## src/rtl/residual_recon.sv

```systemverilog
// residual_recon: reconstruction stage. Adds a row of eight signed 9-bit
// residuals to an 8-pixel prediction row, clips each pixel to 0..255 and
// emits the 64-bit reconstructed row through a 2-stage valid/ready pipeline.
// The row position within a ROWS-row block and the number of clipped pixels
// in the current block travel with each output row.
//
// Ports:
//   clk, rst        clock; synchronous active-low reset
//   ena             global enable, low freezes every register
//   in_valid/ready  input handshake for PRED (8 x u8) and RES (8 x s9)
//   out_valid/ready output handshake for REC (8 x u8)
//   row_idx         row number of REC within its block
//   block_last      REC is the final row of its block
//   clip_cnt        clipped pixels in the block so far, including REC

// One pixel lane: stage-1 widening add and stage-2 clamp.
module residual_recon_lane (
    input  logic [7:0] pred,
    input  logic [8:0] res,
    output logic [9:0] sum,
    input  logic [9:0] s1_sum,
    output logic [7:0] pix,
    output logic       clip
);
    // Range -256..510 fits 10-bit signed; bit 9 is the sign.
    assign sum = {2'b00, pred} + {res[8], res};

    // Non-negative sums never reach 512, so bit 8 alone flags > 255.
    always_comb begin
        pix  = s1_sum[7:0];
        clip = 1'b0;
        if (s1_sum[9]) begin
            pix  = 8'h00;
            clip = 1'b1;
        end else if (s1_sum[8]) begin
            pix  = 8'hFF;
            clip = 1'b1;
        end
    end
endmodule

module residual_recon #(
    parameter int ROWS   = 8,
    parameter int ROW_W  = 3,
    parameter int CLIP_W = 7
) (
    input  logic              clk,
    input  logic              rst,
    input  logic              ena,
    input  logic              in_valid,
    output logic              in_ready,
    input  logic [63:0]       PRED,
    input  logic [71:0]       RES,
    output logic              out_valid,
    input  logic              out_ready,
    output logic [63:0]       REC,
    output logic [ROW_W-1:0]  row_idx,
    output logic              block_last,
    output logic [CLIP_W-1:0] clip_cnt
);
    localparam int NUM_LANES = 8;
    localparam int VEC_W     = 8;
    localparam int RES_W     = 9;
    localparam int SUM_W     = 10;

    logic [NUM_LANES-1:0][VEC_W-1:0] pred_v, pix_c;
    logic [NUM_LANES-1:0][RES_W-1:0] res_v;
    logic [NUM_LANES-1:0][SUM_W-1:0] sum_c, s1_sum;
    logic [NUM_LANES-1:0]            clip_c;
    logic [2:1]                      vld_pipe;

    logic              advance, hs;
    logic [ROW_W-1:0]  idx_next, load_idx;
    logic [CLIP_W-1:0] row_clips, clip_base;

    assign pred_v = PRED;
    assign res_v  = RES;

    for (genvar k = 0; k < NUM_LANES; k++) begin : g_lane
        residual_recon_lane u_lane (
            .pred   (pred_v[k]),
            .res    (res_v[k]),
            .sum    (sum_c[k]),
            .s1_sum (s1_sum[k]),
            .pix    (pix_c[k]),
            .clip   (clip_c[k])
        );
    end

    // Both stages move together; a stalled output freezes the whole pipe.
    assign advance    = ena && rst && (!vld_pipe[2] || out_ready);
    assign in_ready   = advance;
    assign out_valid  = vld_pipe[2];
    assign hs         = advance && vld_pipe[2];
    assign block_last = (row_idx == ROW_W'(ROWS - 1));
    assign idx_next   = block_last ? '0 : row_idx + ROW_W'(1);

    // Index the incoming row will carry: row_idx moves on this edge only if
    // the current row is handed off now.
    assign load_idx  = hs ? idx_next : row_idx;
    assign clip_base = (load_idx == '0) ? '0 : clip_cnt;

    always_comb begin
        row_clips = '0;
        for (int i = 0; i < NUM_LANES; i++)
            row_clips = row_clips + CLIP_W'(clip_c[i]);
    end

    always_ff @(posedge clk) begin
        if (!rst) begin
            vld_pipe <= '0;
            s1_sum   <= '0;
            REC      <= '0;
            row_idx  <= '0;
            clip_cnt <= '0;
        end else if (advance) begin
            vld_pipe[1] <= in_valid;
            vld_pipe[2] <= vld_pipe[1];
            if (in_valid)
                s1_sum <= sum_c;
            if (hs)
                row_idx <= idx_next;
            if (vld_pipe[1]) begin
                REC      <= pix_c;
                clip_cnt <= clip_base + row_clips;
            end
        end
    end
endmodule

```

## config.mk

```make
export PLATFORM = asap7
export DESIGN_NAME = residual_recon
export DESIGN_NICKNAME = d
export VERILOG_FILES = /design/src/rtl/residual_recon.sv
export SDC_FILE = /design/constraint.sdc
export NUM_CORES = 1
export LEC_CHECK = 0
export ABC_AREA = 1
export BUFFER_PORTS_ARGS = -buffer_cell BUFx2_ASAP7_75t_R
export CAP_MARGIN = 10
export CORE_ASPECT_RATIO = 1.25
export CORE_MARGIN = 1
export CORE_UTILIZATION = 40
export CORNER = WC
export CTS_BUF_LIST = BUFx8_ASAP7_75t_R BUFx16f_ASAP7_75t_R
export CTS_CLUSTER_SIZE = 12
export DETAILED_ROUTE_END_ITERATION = 16
export GPL_TIMING_DRIVEN = 1
export PLACE_DENSITY_LB_ADDON = 0.1
export SETUP_SLACK_MARGIN = 5.0
export SYNTH_ARGS = -nofsm -noshare
export SYNTH_HDL_FRONTEND = slang
export SYNTH_HIERARCHICAL = 1
export SYNTH_MINIMUM_KEEP_SIZE = 0
export SYNTH_SLANG_ARGS = --single-unit
```

## constraint.sdc

```tcl
# times in ps, capacitances in fF
create_clock -name clk -period 1360 [get_ports clk]
set_clock_uncertainty 5 [all_clocks]
set_input_delay 272 -clock clk [delete_from_list [all_inputs] [get_ports clk]]
set_output_delay 272 -clock clk [all_outputs]
set_load 3 [all_outputs]
```

## asap7_excerpts/config.mk

```make
# From asap7/config.mk (excerpt)
# The design's config.mk overrides what is set with ?=.
export DONT_USE_CELLS          = *x1p*_ASAP7* *xp*_ASAP7*
export DONT_USE_CELLS          += SDF* ICG*
export PLACE_DENSITY ?= 0.60
export MIN_ROUTING_LAYER       ?= M2
export MIN_CLK_ROUTING_LAYER   ?= M4
export MAX_ROUTING_LAYER       ?= M7
```

## asap7_excerpts/tech.lef

```lef
# From asap7/lef/asap7_tech_1x_201209.lef (excerpt)
LAYER M2
  TYPE ROUTING ;
  DIRECTION HORIZONTAL ;
  WIDTH 0.018 ;
  PITCH 0.045 0.036 ;
END M2
LAYER M3
  TYPE ROUTING ;
  DIRECTION VERTICAL ;
  PITCH 0.036 ;
  WIDTH 0.018 ;
END M3
LAYER M4
  TYPE ROUTING ;
  DIRECTION HORIZONTAL ;
  PITCH 0.048 ;
  WIDTH 0.024 ;
END M4
LAYER M5
  TYPE ROUTING ;
  DIRECTION VERTICAL ;
  PITCH 0.048 ;
  WIDTH 0.024 ;
END M5
LAYER M6
  TYPE ROUTING ;
  DIRECTION HORIZONTAL ;
  PITCH 0.064 ;
  WIDTH 0.032 ;
END M6
LAYER M7
  TYPE ROUTING ;
  DIRECTION VERTICAL ;
  PITCH 0.064 ;
  WIDTH 0.032 ;
  TYPE ROUTING ;
  DIRECTION VERTICAL ;
END M7
# From asap7/lef/asap7sc7p5t_28_R_1x_220121a.lef (excerpt)
SITE asap7sc7p5t
  CLASS CORE ;
  SIZE 0.054 BY 0.270 ;
END asap7sc7p5t
```

## asap7_excerpts/setRC.tcl

```tcl
# From asap7/setRC.tcl (excerpt)
# Resistance in kohm and capacitance in fF, per um of wire. Final timing uses extracted values instead.
set_layer_rc -layer M2 -resistance 4.62311E-02 -capacitance 1.84542E-01
set_layer_rc -layer M3 -resistance 3.63251E-02 -capacitance 1.53955E-01
set_layer_rc -layer M4 -resistance 2.03083E-02 -capacitance 1.89434E-01
set_layer_rc -layer M5 -resistance 1.93005E-02 -capacitance 1.71593E-01
set_layer_rc -layer M6 -resistance 1.18619E-02 -capacitance 1.76146E-01
set_layer_rc -layer M7 -resistance 1.25311E-02 -capacitance 1.47030E-01
set_wire_rc -signal -resistance 3.23151E-02 -capacitance 1.73323E-01
set_wire_rc -clock -resistance 5.13971E-02 -capacitance 1.44549E-01
```

## asap7_excerpts/cells.lib

```liberty
/* Parts of the Liberty data used for synthesis and timing (excerpt, values as in the source).
   Cells: for some kinds of gate, the type with the most instances after synthesis. It also covers
   part of the worst setup path after synthesis. Delay tables are given for some arcs of that path,
   cut to the rows and columns near its slews and loads. Where several tables fit an arc's edges,
   the slowest sets its delay; tables that set no delay on this path are left out. Further tables
   are examples, with their first few index points only. Units and nominal conditions, the same in
   each file, are given once. Other cells, attributes and tables are omitted. */
/* asap7/lib/NLDM/asap7sc7p5t_AO_RVT_SS_nldm_211120.lib.gz */
library (asap7sc7p5t_AO_RVT_SS_nldm_211120) {
  delay_model : table_lookup;
  capacitive_load_unit (1,ff);
  leakage_power_unit : "1pW";
  time_unit : "1ps";
  voltage_unit : "1V";
  nom_temperature : 100;
  nom_voltage : 0.63;
  operating_conditions (PVT_0P63V_100C) {
    process : 1;
    temperature : 100;
    voltage : 0.63;
  }
  lu_table_template (delay_template_7x7_x1) {
    variable_1 : input_net_transition;
    variable_2 : total_output_net_capacitance;
  }
  cell (AOI21x1_ASAP7_75t_R) {
    area : 0.11664;
    pin (Y) {
      direction : output;
      function : "(!A1 * !B) + (!A2 * !B)";
      max_capacitance : 23.04;
      timing () {
        related_pin : "B";
        timing_sense : negative_unate;
        timing_type : combinational;
        when : "(A1 * !A2)";
        cell_rise (delay_template_7x7_x1) {
          index_1 ("40, 80");
          index_2 ("1.44, 2.88");
          values ( \
            "30.3571, 39.7861", \
            "38.696, 51.1951" \
          );
        }
      }
    }
    pin (A1) {
      direction : input;
      capacitance : 1.02945;
      rise_capacitance : 1.02081;
      fall_capacitance : 1.02945;
    }
    pin (A2) {
      direction : input;
      capacitance : 0.885352;
      rise_capacitance : 0.885352;
      fall_capacitance : 0.883103;
    }
    pin (B) {
      direction : input;
      capacitance : 1.06635;
      rise_capacitance : 1.06635;
      fall_capacitance : 1.06424;
    }
  }
}
/* asap7/lib/NLDM/asap7sc7p5t_INVBUF_RVT_SS_nldm_220122.lib.gz */
library (asap7sc7p5t_INVBUF_RVT_SS_nldm_211120) {
  cell (INVx1_ASAP7_75t_R) {
    area : 0.04374;
    leakage_power () {
      value : 707.158;
    }
    pin (Y) {
      direction : output;
      function : "!A";
      max_capacitance : 46.08;
    }
    pin (A) {
      direction : input;
      capacitance : 0.578766;
      rise_capacitance : 0.578766;
      fall_capacitance : 0.578112;
    }
  }
}
/* asap7/lib/NLDM/asap7sc7p5t_OA_RVT_SS_nldm_211120.lib.gz */
library (asap7sc7p5t_OA_RVT_SS_nldm_211120) {
  power_lut_template (power_template_7x7_x1) {
    variable_1 : input_transition_time;
    variable_2 : total_output_net_capacitance;
  }
  cell (OA21x2_ASAP7_75t_R) {
    area : 0.10206;
    leakage_power () {
      value : 2495.68;
    }
    pin (Y) {
      direction : output;
      function : "(A1 * B) + (A2 * B)";
      max_capacitance : 92.16;
      internal_power () {
        related_pin : "B";
        when : "(!A1 * A2)";
        rise_power (power_template_7x7_x1) {
          index_1 ("5, 10");
          index_2 ("1.44, 2.88, 5.76");
          values ( \
            "0.137654, 0.143701, 0.149335", \
            "0.135728, 0.141562, 0.147293" \
          );
        }
      }
    }
    pin (A1) {
      direction : input;
      capacitance : 0.513005;
      rise_capacitance : 0.508331;
      fall_capacitance : 0.513005;
    }
    pin (A2) {
      direction : input;
      capacitance : 0.542924;
      rise_capacitance : 0.542924;
      fall_capacitance : 0.542145;
    }
    pin (B) {
      direction : input;
      capacitance : 0.531608;
      rise_capacitance : 0.531608;
      fall_capacitance : 0.525547;
    }
  }
}
/* asap7/lib/NLDM/asap7sc7p5t_SEQ_RVT_SS_nldm_220123.lib */
library (asap7sc7p5t_SEQ_RVT_SS_nldm_220123) {
  power_lut_template (passive_power_template_7x1) {
    variable_1 : input_transition_time;
  }
  cell (DFFHQNx1_ASAP7_75t_R) {
    area : 0.2916;
    leakage_power () {
      value : 3148.24;
    }
    pin (QN) {
      direction : output;
      function : "IQN";
      max_capacitance : 46.08;
    }
    pin (CLK) {
      direction : input;
      capacitance : 0.446638;
      rise_capacitance : 0.446567;
      fall_capacitance : 0.446638;
      internal_power () {
        when : "(!D * !QN)";
        fall_power (passive_power_template_7x1) {
          index_1 ("5, 10, 20");
          values ( \
            "0.451302, 0.449199, 0.445102" \
          );
        }
      }
    }
    pin (D) {
      direction : input;
      capacitance : 0.524726;
      rise_capacitance : 0.524726;
      fall_capacitance : 0.518657;
    }
    ff (IQN,IQNN) {
      clocked_on : "CLK";
      next_state : "!D";
    }
  }
}
/* asap7/lib/NLDM/asap7sc7p5t_SIMPLE_RVT_SS_nldm_211120.lib.gz */
library (asap7sc7p5t_SIMPLE_RVT_SS_nldm_211120) {
  lu_table_template (delay_template_7x7_x1) {
    variable_1 : input_net_transition;
    variable_2 : total_output_net_capacitance;
  }
  cell (FAx1_ASAP7_75t_R) {
    area : 0.20412;
    pin (CON) {
      direction : output;
      function : "(!A * !B) + (!A * !CI) + (!B * !CI)";
      max_capacitance : 46.08;
      timing () {
        related_pin : "CI";
        timing_sense : negative_unate;
        timing_type : combinational;
        when : "(!A * B)";
        cell_rise (delay_template_7x7_x1) {
          index_1 ("20, 40, 80");
          index_2 ("0.72, 1.44, 2.88");
          values ( \
            "32.0129, 41.5366, 60.1928", \
            "38.159, 47.5405, 66.3862", \
            "48.9991, 60.1423, 78.7871" \
          );
        }
      }
    }
    pin (SN) {
      direction : output;
      function : "(A * B * !CI) + (A * !B * CI) + (!A * B * CI) + (!A * !B * !CI)";
      max_capacitance : 46.08;
    }
    pin (A) {
      direction : input;
      capacitance : 1.68142;
      rise_capacitance : 1.68142;
      fall_capacitance : 1.67812;
    }
    pin (B) {
      direction : input;
      capacitance : 1.83977;
      rise_capacitance : 1.83875;
      fall_capacitance : 1.83977;
    }
    pin (CI) {
      direction : input;
      capacitance : 1.3961;
      rise_capacitance : 1.3915;
      fall_capacitance : 1.3961;
    }
  }
  cell (NAND2x1_ASAP7_75t_R) {
    area : 0.08748;
    leakage_power () {
      value : 1019.9;
    }
    pin (Y) {
      direction : output;
      function : "(!A) + (!B)";
      max_capacitance : 46.08;
    }
    pin (A) {
      direction : input;
      capacitance : 0.924899;
      rise_capacitance : 0.924899;
      fall_capacitance : 0.89242;
    }
    pin (B) {
      direction : input;
      capacitance : 0.924444;
      rise_capacitance : 0.924352;
      fall_capacitance : 0.924444;
    }
  }
  cell (NAND2x2_ASAP7_75t_R) {
    area : 0.1458;
    pin (Y) {
      direction : output;
      function : "(!A) + (!B)";
      max_capacitance : 92.16;
      timing () {
        related_pin : "A";
        timing_sense : negative_unate;
        timing_type : combinational;
        cell_rise (delay_template_7x7_x1) {
          index_1 ("5, 10, 20");
          index_2 ("2.88, 5.76");
          values ( \
            "19.7408, 29.1277", \
            "21.4107, 30.8339", \
            "24.9434, 34.3372" \
          );
        }
      }
    }
    pin (A) {
      direction : input;
      capacitance : 1.79122;
      rise_capacitance : 1.79122;
      fall_capacitance : 1.73033;
    }
    pin (B) {
      direction : input;
      capacitance : 1.91095;
      rise_capacitance : 1.91095;
      fall_capacitance : 1.90864;
    }
  }
  cell (NOR2x2_ASAP7_75t_R) {
    area : 0.1458;
    pin (Y) {
      direction : output;
      function : "(!A * !B)";
      max_capacitance : 92.16;
      timing () {
        related_pin : "B";
        timing_sense : negative_unate;
        timing_type : combinational;
        cell_rise (delay_template_7x7_x1) {
          index_1 ("20, 40");
          index_2 ("1.44, 2.88, 5.76");
          values ( \
            "16.6781, 21.4803, 30.8185", \
            "20.7427, 27.0768, 37.1449" \
          );
        }
      }
    }
    pin (A) {
      direction : input;
      capacitance : 1.81013;
      rise_capacitance : 1.75854;
      fall_capacitance : 1.81013;
    }
    pin (B) {
      direction : input;
      capacitance : 1.92722;
      rise_capacitance : 1.92722;
      fall_capacitance : 1.9247;
    }
  }
}
```

## Yosys cells after proc, flatten, opt, wreduce, memory -nomap -nowiden

Index checks and enable logic that the tools add are counted.

| storage, ports and cells | value |
|---|---|
| register bits | 156 |
| latch bits | 0 |
| RAM bits | 0 |
| ROM bits | 0 |
| bits of input ports | 141 |
| memories | 0 |

| operators by class | value |
|---|---|
| add/sub/neg operators | 17 |
| $mul | 0 |
| div/mod/pow operators | 0 |
| $lt $le $gt $ge | 0 |
| equal/unequal tests | 1 |
| shifts and indexed selects | 0 |
| mux-type cells | 35 |
| bitwise operators | 0 |
| reduce and logical (&&, ||, !) cells | 8 |

Operators by type and width:

| cell | count |
|---|---|
| 2-to-1 mux 8 bit | 16 |
| adder 9 x 9 -> 10 bit | 8 |
| 2-to-1 mux 1 bit | 16 |
| adder 6 x 1 -> 7 bit | 1 |
| adder 7 x 1 -> 7 bit | 1 |
| adder 7 bit | 1 |
| 2-to-1 mux 7 bit | 1 |
| adder 5 x 1 -> 6 bit | 1 |
| 2-to-1 mux 3 bit | 2 |
| adder 4 x 1 -> 5 bit | 1 |
| adder 3 x 1 -> 4 bit | 1 |
| AND reduction 2 bit | 2 |
| adder 2 x 1 -> 3 bit | 1 |
| adder 3 x 1 -> 3 bit (second input constant) | 1 |
| equality test 3 bit (second input constant) | 1 |
| logical AND 1 bit | 3 |
| zero test 3 bit | 1 |
| adder 1 x 1 -> 2 bit | 1 |
| zero test 1 bit | 1 |
| logical OR 1 bit | 1 |

## Depth between registers and ports, before layout

| logic depth | value |
|---|---|
| depth after elaboration | 10 |
| gate-level depth with buffers | 18 |
| depth with buffers taken out | 17 |

## Modules after synthesis

Netlist, hierarchy kept.

Modules (own cells, without submodules):

| module | instances | cells an instance | area each (um^2) | sequential area each (um^2) |
|---|---|---|---|---|
| residual_recon | 1 | 861 | 104.714 | 45.490 |
| residual_recon_lane | 8 | 83 | 8.617 | 0.000 |

## Worst setup path before layout

OpenSTA, ideal clock, no wires.

| timing | value |
|---|---|
| path type | input -> register |
| from | input rst |
| to | register clip_cnt[6] |
| arrival time | 997.6 ps |
| data required time | 1325.8 ps |
| path slack | 328.2 ps |
| stages | 16 |
| buffers on the path | 1 |
| cell sequence | BUFx6f NAND2x2 NOR2x2 AO21x1 NAND2x2 INVx2 AO21x1 FAx1 FAx1 FAx1 FAx1 AOI21x1 OAI21x1 OAI21x1 NAND2x1 NOR2x2 |

| on the way | value |
|---|---|
| cells in the longest elaborated chain, start to end | 7 |
| elaborated cells between the ends (all ways) | 8 |
| those cells by class | add/sub (1); mux (2); reduce/logical (5) |

Ends and longest elaborated chain:

| element | RTL line | text |
|---|---|---|
| start, declared | 48 | `input logic rst,` |
| logical AND 1 bit * (2 in series) | 91 | `assign advance = ena && rst && (!vld_pipe[2] \|\| out_ready);` |
| named net in_ready | 51 | `output logic in_ready,` |
| logical AND 1 bit | 94 | `assign hs = advance && vld_pipe[2];` |
| 2-to-1 mux 3 bit | n/a |  |
| zero test 3 bit | 101 | `assign clip_base = (load_idx == '0) ? '0 : clip_cnt;` |
| 2-to-1 mux 7 bit | 101 |  |
| adder 7 bit | 125 | `clip_cnt <= clip_base + row_clips;` |
| end signal, assigned | 125 |  |
| end, declared | 59 | `output logic [CLIP_W-1:0] clip_cnt` |

The timed path passes the listed nets; every way through them passes the cells marked *.
A chain may end at the register's enable or synchronous reset.

## Worst setup path after layout

| timing | value |
|---|---|
| from | input rst |
| to | register clip_cnt[6] |

| on the way | value |
|---|---|
| cells in the longest elaborated chain, start to end | 7 |
| elaborated cells between the ends (all ways) | 8 |
| those cells by class | add/sub (1); mux (2); reduce/logical (5) |

Ends and longest elaborated chain:

| element | RTL line |
|---|---|
| logical AND 1 bit (2 in series) | 91 |
| logical AND 1 bit | 94 |
| 2-to-1 mux 3 bit | n/a |
| zero test 3 bit | 101 |
| 2-to-1 mux 7 bit | 101 |
| adder 7 bit | 125 |

Parallel ways exist; a longest one is shown, timed or not.

## The excerpt's cells in the synthesized netlist

Cells by type:

| cell | count | total area (um^2) |
|---|---|---|
| INVx1 | 263 | 11.504 |
| NAND2x1 | 220 | 19.246 |
| OA21x2 | 207 | 21.126 |
| DFFHQNx1 | 156 | 45.490 |
| AOI21x1 | 86 | 10.031 |
| NOR2x2 | 21 | 3.062 |
| FAx1 | 13 | 2.654 |
| NAND2x2 | 12 | 1.750 |
| types not in the excerpt (19) | 547 | 58.787 |
| all cells | 1525 | 173.648 |

## Slew, load and delay along the worst setup path after synthesis

OpenSTA, ideal clock, no wires.

| launch | value |
|---|---|
| path type | input -> register |
| arrival at the input port | 272.0 ps |

Arc by arc:

| cell | timing arc | edges | slew at the input (ps) | output load (fF) | cell delay (ps) | output arrival (ps) |
|---|---|---|---|---|---|---|
| BUFx6f | A->Y | fall->fall | 0.0 | 6.22 | 25.4 | 297.4 |
| NAND2x2 | A->Y | fall->rise | 17.8 | 3.00 | 24.5 | 322.0 |
| NOR2x2 | A->Y | rise->fall | 32.3 | 7.08 | 36.1 | 358.1 |
| AO21x1 | A1->Y | fall->fall | 45.4 | 1.91 | 48.4 | 406.5 |
| NAND2x2 | B->Y | fall->rise | 27.0 | 4.57 | 30.7 | 437.2 |
| INVx2 | A->Y | rise->fall | 44.8 | 2.59 | 22.6 | 459.8 |
| AO21x1 | A2->Y | fall->fall | 23.4 | 1.84 | 40.4 | 500.2 |
| FAx1 | B->CON | fall->rise | 26.1 | 3.88 | 78.2 | 578.4 |
| FAx1 | CON->SN | rise->fall | 139.1 | 1.40 | 50.0 | 628.5 |
| FAx1 | CI->CON | fall->rise | 59.3 | 2.77 | 71.0 | 699.4 |
| FAx1 | CON->SN | rise->fall | 112.7 | 1.40 | 45.5 | 745.0 |
| FAx1 | CI->CON | fall->rise | 66.9 | 2.26 | 66.7 | 811.7 |
| FAx1 | A->CON | rise->fall | 101.5 | 1.56 | 51.6 | 863.3 |
| AOI21x1 | B->Y | fall->rise | 61.3 | 1.79 | 37.5 | 900.8 |
| OAI21x1 | A2->Y | rise->fall | 47.6 | 3.50 | 34.2 | 935.0 |
| OAI21x1 | A2->Y | fall->rise | 44.0 | 0.92 | 25.1 | 960.1 |
| NAND2x1 | B->Y | rise->fall | 30.8 | 1.92 | 22.6 | 982.7 |
| NOR2x2 | B->Y | fall->rise | 28.1 | 0.52 | 14.9 | 997.6 |

| end of the path | value |
|---|---|
| arrival time | 997.6 ps |
| data required time | 1325.8 ps |
| path slack | 328.2 ps |

==> impl_metrics.toml <==
[hold_path]
timing.hold.worst.class = "flip-flop to flip-flop"

[critical_path]
worst-path-max-fanout = 51
critical_path.startpoint_type = "input port"
timing.setup.critical_path_class = "input port to flip-flop"
cp-end-kind = "flip-flop"
worst_ep_arrival_time_ps = 1128
critical_path_required_ps = 1436

[route]
drt_iter0_drcs = 176
via_count = 11400
per_cell_via_count_in_the_routed_design = 6.31
wl_um = 3250
wl_per_cell_um = 1.79
drt_first_pass_iters = 3
ant_nets = 0
drc = 0

[placement]
port_buffers = 217
dp.cells = 1780
placement.cell_area_sq_um = 185
dp_hpwl_um = 2580
finalWeightedCongestion = 0.553

[timing]
timing_max_transition_violations_final = 0
final-setup-viol-count = 0
rsz0062_at_grt = "no"
fin_crit_ps = 1052
maximum_operating_frequency_ghz = 0.951
report.final.hold_viol_count = 0
hold-worst-slack_ps = 89.2
min_period_over_period_pct = 77.3
worst_pin_slew_ps = 240
timing.setup.tns_ps = 0
slew_headroom_pct = 25.0

[synthesis]
commonest_register_cell_after_synthesis = "DFFHQNx1"
synth_sequential_area_ratio_pct = 26.2
synth.net_count = 1679
synthesis.instances = 1525
synth_seq_cells = 156
ys_warn_count = 40
synth.distinct_cells = 27
syn-cell-area_sq_um = 174
asyncSetResetFlopFracSynth_pct = 0
syn-mean-instance-area_sq_um = 0.114

[cts]
cts_setup_buffers = 0
cts_inserted_buffers = 17
cts_tree = "done"
clock-sinks = 156
post_cts_resize_count = 0
count_of_h_tree_levels_built_during_cts = 4
cts.path.max_buffers = 2
cts.reportedPaths.clkPinSlew_ps = 20
clock_tree.root_cell = "BUFx8"
hold_buffers = 0
worstSkewPairLatency_ps = 114

[floorplan]
die_area_sq_um = 522
io_pins = 218
die_width_um = 20.6
rows = 85
initial_core_util_pct = 40.7
core_area_sq_um = 426
die_height_um = 25.3

[grt]
globalRouteOverflowTotal = 0
grt_start_max_net_pins = 80
first_global_vias = 11100
grt_use_total_pct = 7.71
grt_first_pass_wirelength_um = 5290

[final_layout]
most_frequent_cells_in_the_layout = "262 x INVx1, 220 x NAND2x1, 217 x BUFx2"
n_antenna_cell = 0
fill_cells = 2371
multi_input_comb_area_sq_um = 106
finalNetCount = 1783
layoutNonFillerInstCount = 1812
fin_util_pct = 45.3
synthToLayoutAreaGrowth_pct = 11.2
final-seq-area_sq_um = 45.5
drive_gt1_share_pct = 40.9
fin_area_sq_um = 193
layout_commonest_cell = "INVx1"

[flow_run]
max_cap_viol_count = 0

[power]
p_leak_uw = 2.45
peakVddDrop_mv = 0.875
power-per-cell-area_mw_per_mm2 = 1710

[status]
run_status = "finished clean"
-- Yosys cell counts (13+ instances only) --
library cell  number  area share [%]
AOI21x1           86             5.8
BUFx2            135             5.7
NOR2x2            21             1.8
OAI21x1           63             4.2
NOR2x1           117             5.9
XNOR2x2           32             3.0
XOR2x2            37             3.4
OA21x2           207              12
XOR2x1            24             2.4
INVx1            263             6.6
NAND2x1          220              11
DFFHQNx1         156              26
OA211x2           81             5.4
FAx1              13             1.5
-- routing by layer --
metal | track usage [%] | up-vias | wire (um)
M7 | 0 | - | 0
M6 | 0 | 0 | 0
M5 | 2.43 | 0 | 109
M4 | 2.52 | 111 | 216
M3 | 15.5 | 368 | 1570
M2 | 17.1 | 6102 | 1360
M1 | - | 4859 | -
-- sequential cells by signal, summed over array words and instances (netlist names) --
signal and count:
REC 64, clip_cnt 7, row_idx 3, s1_sum 80, vld_pipe 2
-- critical path: stages --
cell and delay (ps):
BUFx5 57, NAND2x2 50, NOR2x2 39, AO21x1 48, NAND2x2 33, INVx2 25, AO21x1 42, FAx1 138
FAx1 135, FAx1 73, FAx1 54, AOI21x1 40, OAI21x1 37, OAI21x1 26, NAND2x1 23, NOR2x2 18
-- stage by stage --
stage	setup WS (ps)	total power, uW
finish	308	330
global route	278	341
CTS	311	333
detailed placement	194	206
global placement	210	205
floorplan	328	191
-- kinds of logic (layout without fill, tap and decap cells) --
family | Yosys count | in the layout | share of synthesized area [%]
compound gates | 443 | 443 | 27.9
simple gates | 408 | 408 | 22.1
buf+inv | 404 | 521 | 12.6
flops | 156 | 156 | 26.2
xor+xnor | 101 | 101 | 9.60
fa+ha+maj | 13 | 13 | 1.53
-- final timing paths --
path / cells past startpoint / to / startpoint / slack, ps
setup reg to reg: 14 / clip_cnt[6]$_SDFFE_PN0P_ / s1_sum[18]$_SDFFE_PN0P_ / 429
hold / removal: 1 / clip_cnt[1]$_SDFFE_PN0P_ / clip_cnt[1]$_SDFFE_PN0P_ / 89
hold reg to reg: 1 / clip_cnt[1]$_SDFFE_PN0P_ / clip_cnt[1]$_SDFFE_PN0P_ / 89
setup / recovery: 16 / clip_cnt[6]$_SDFFE_PN0P_ / rst / 308
-- power by group --
part / total [uW] / switching (uW) / internal [uW] / leakage (uW)
Clock: 128 / 52.5 / 75.2 / 0.150
Combinational: 85.8 / 44.3 / 39.6 / 1.90
Sequential: 116 / 2.31 / 113 / 0.405
-- layout make-up --
cell class / instances / share of cell area, %
timing repair buffer: 223 / 8.54
multi-input combinational: 965 / 55.0
inverter: 266 / 6.07
clock inverter: 14 / 1.31
sequential: 156 / 23.6
clock buffer: 18 / 2.91
tap: 170 / 2.57
No activity file was read; power rests on OpenSTA's default activity.
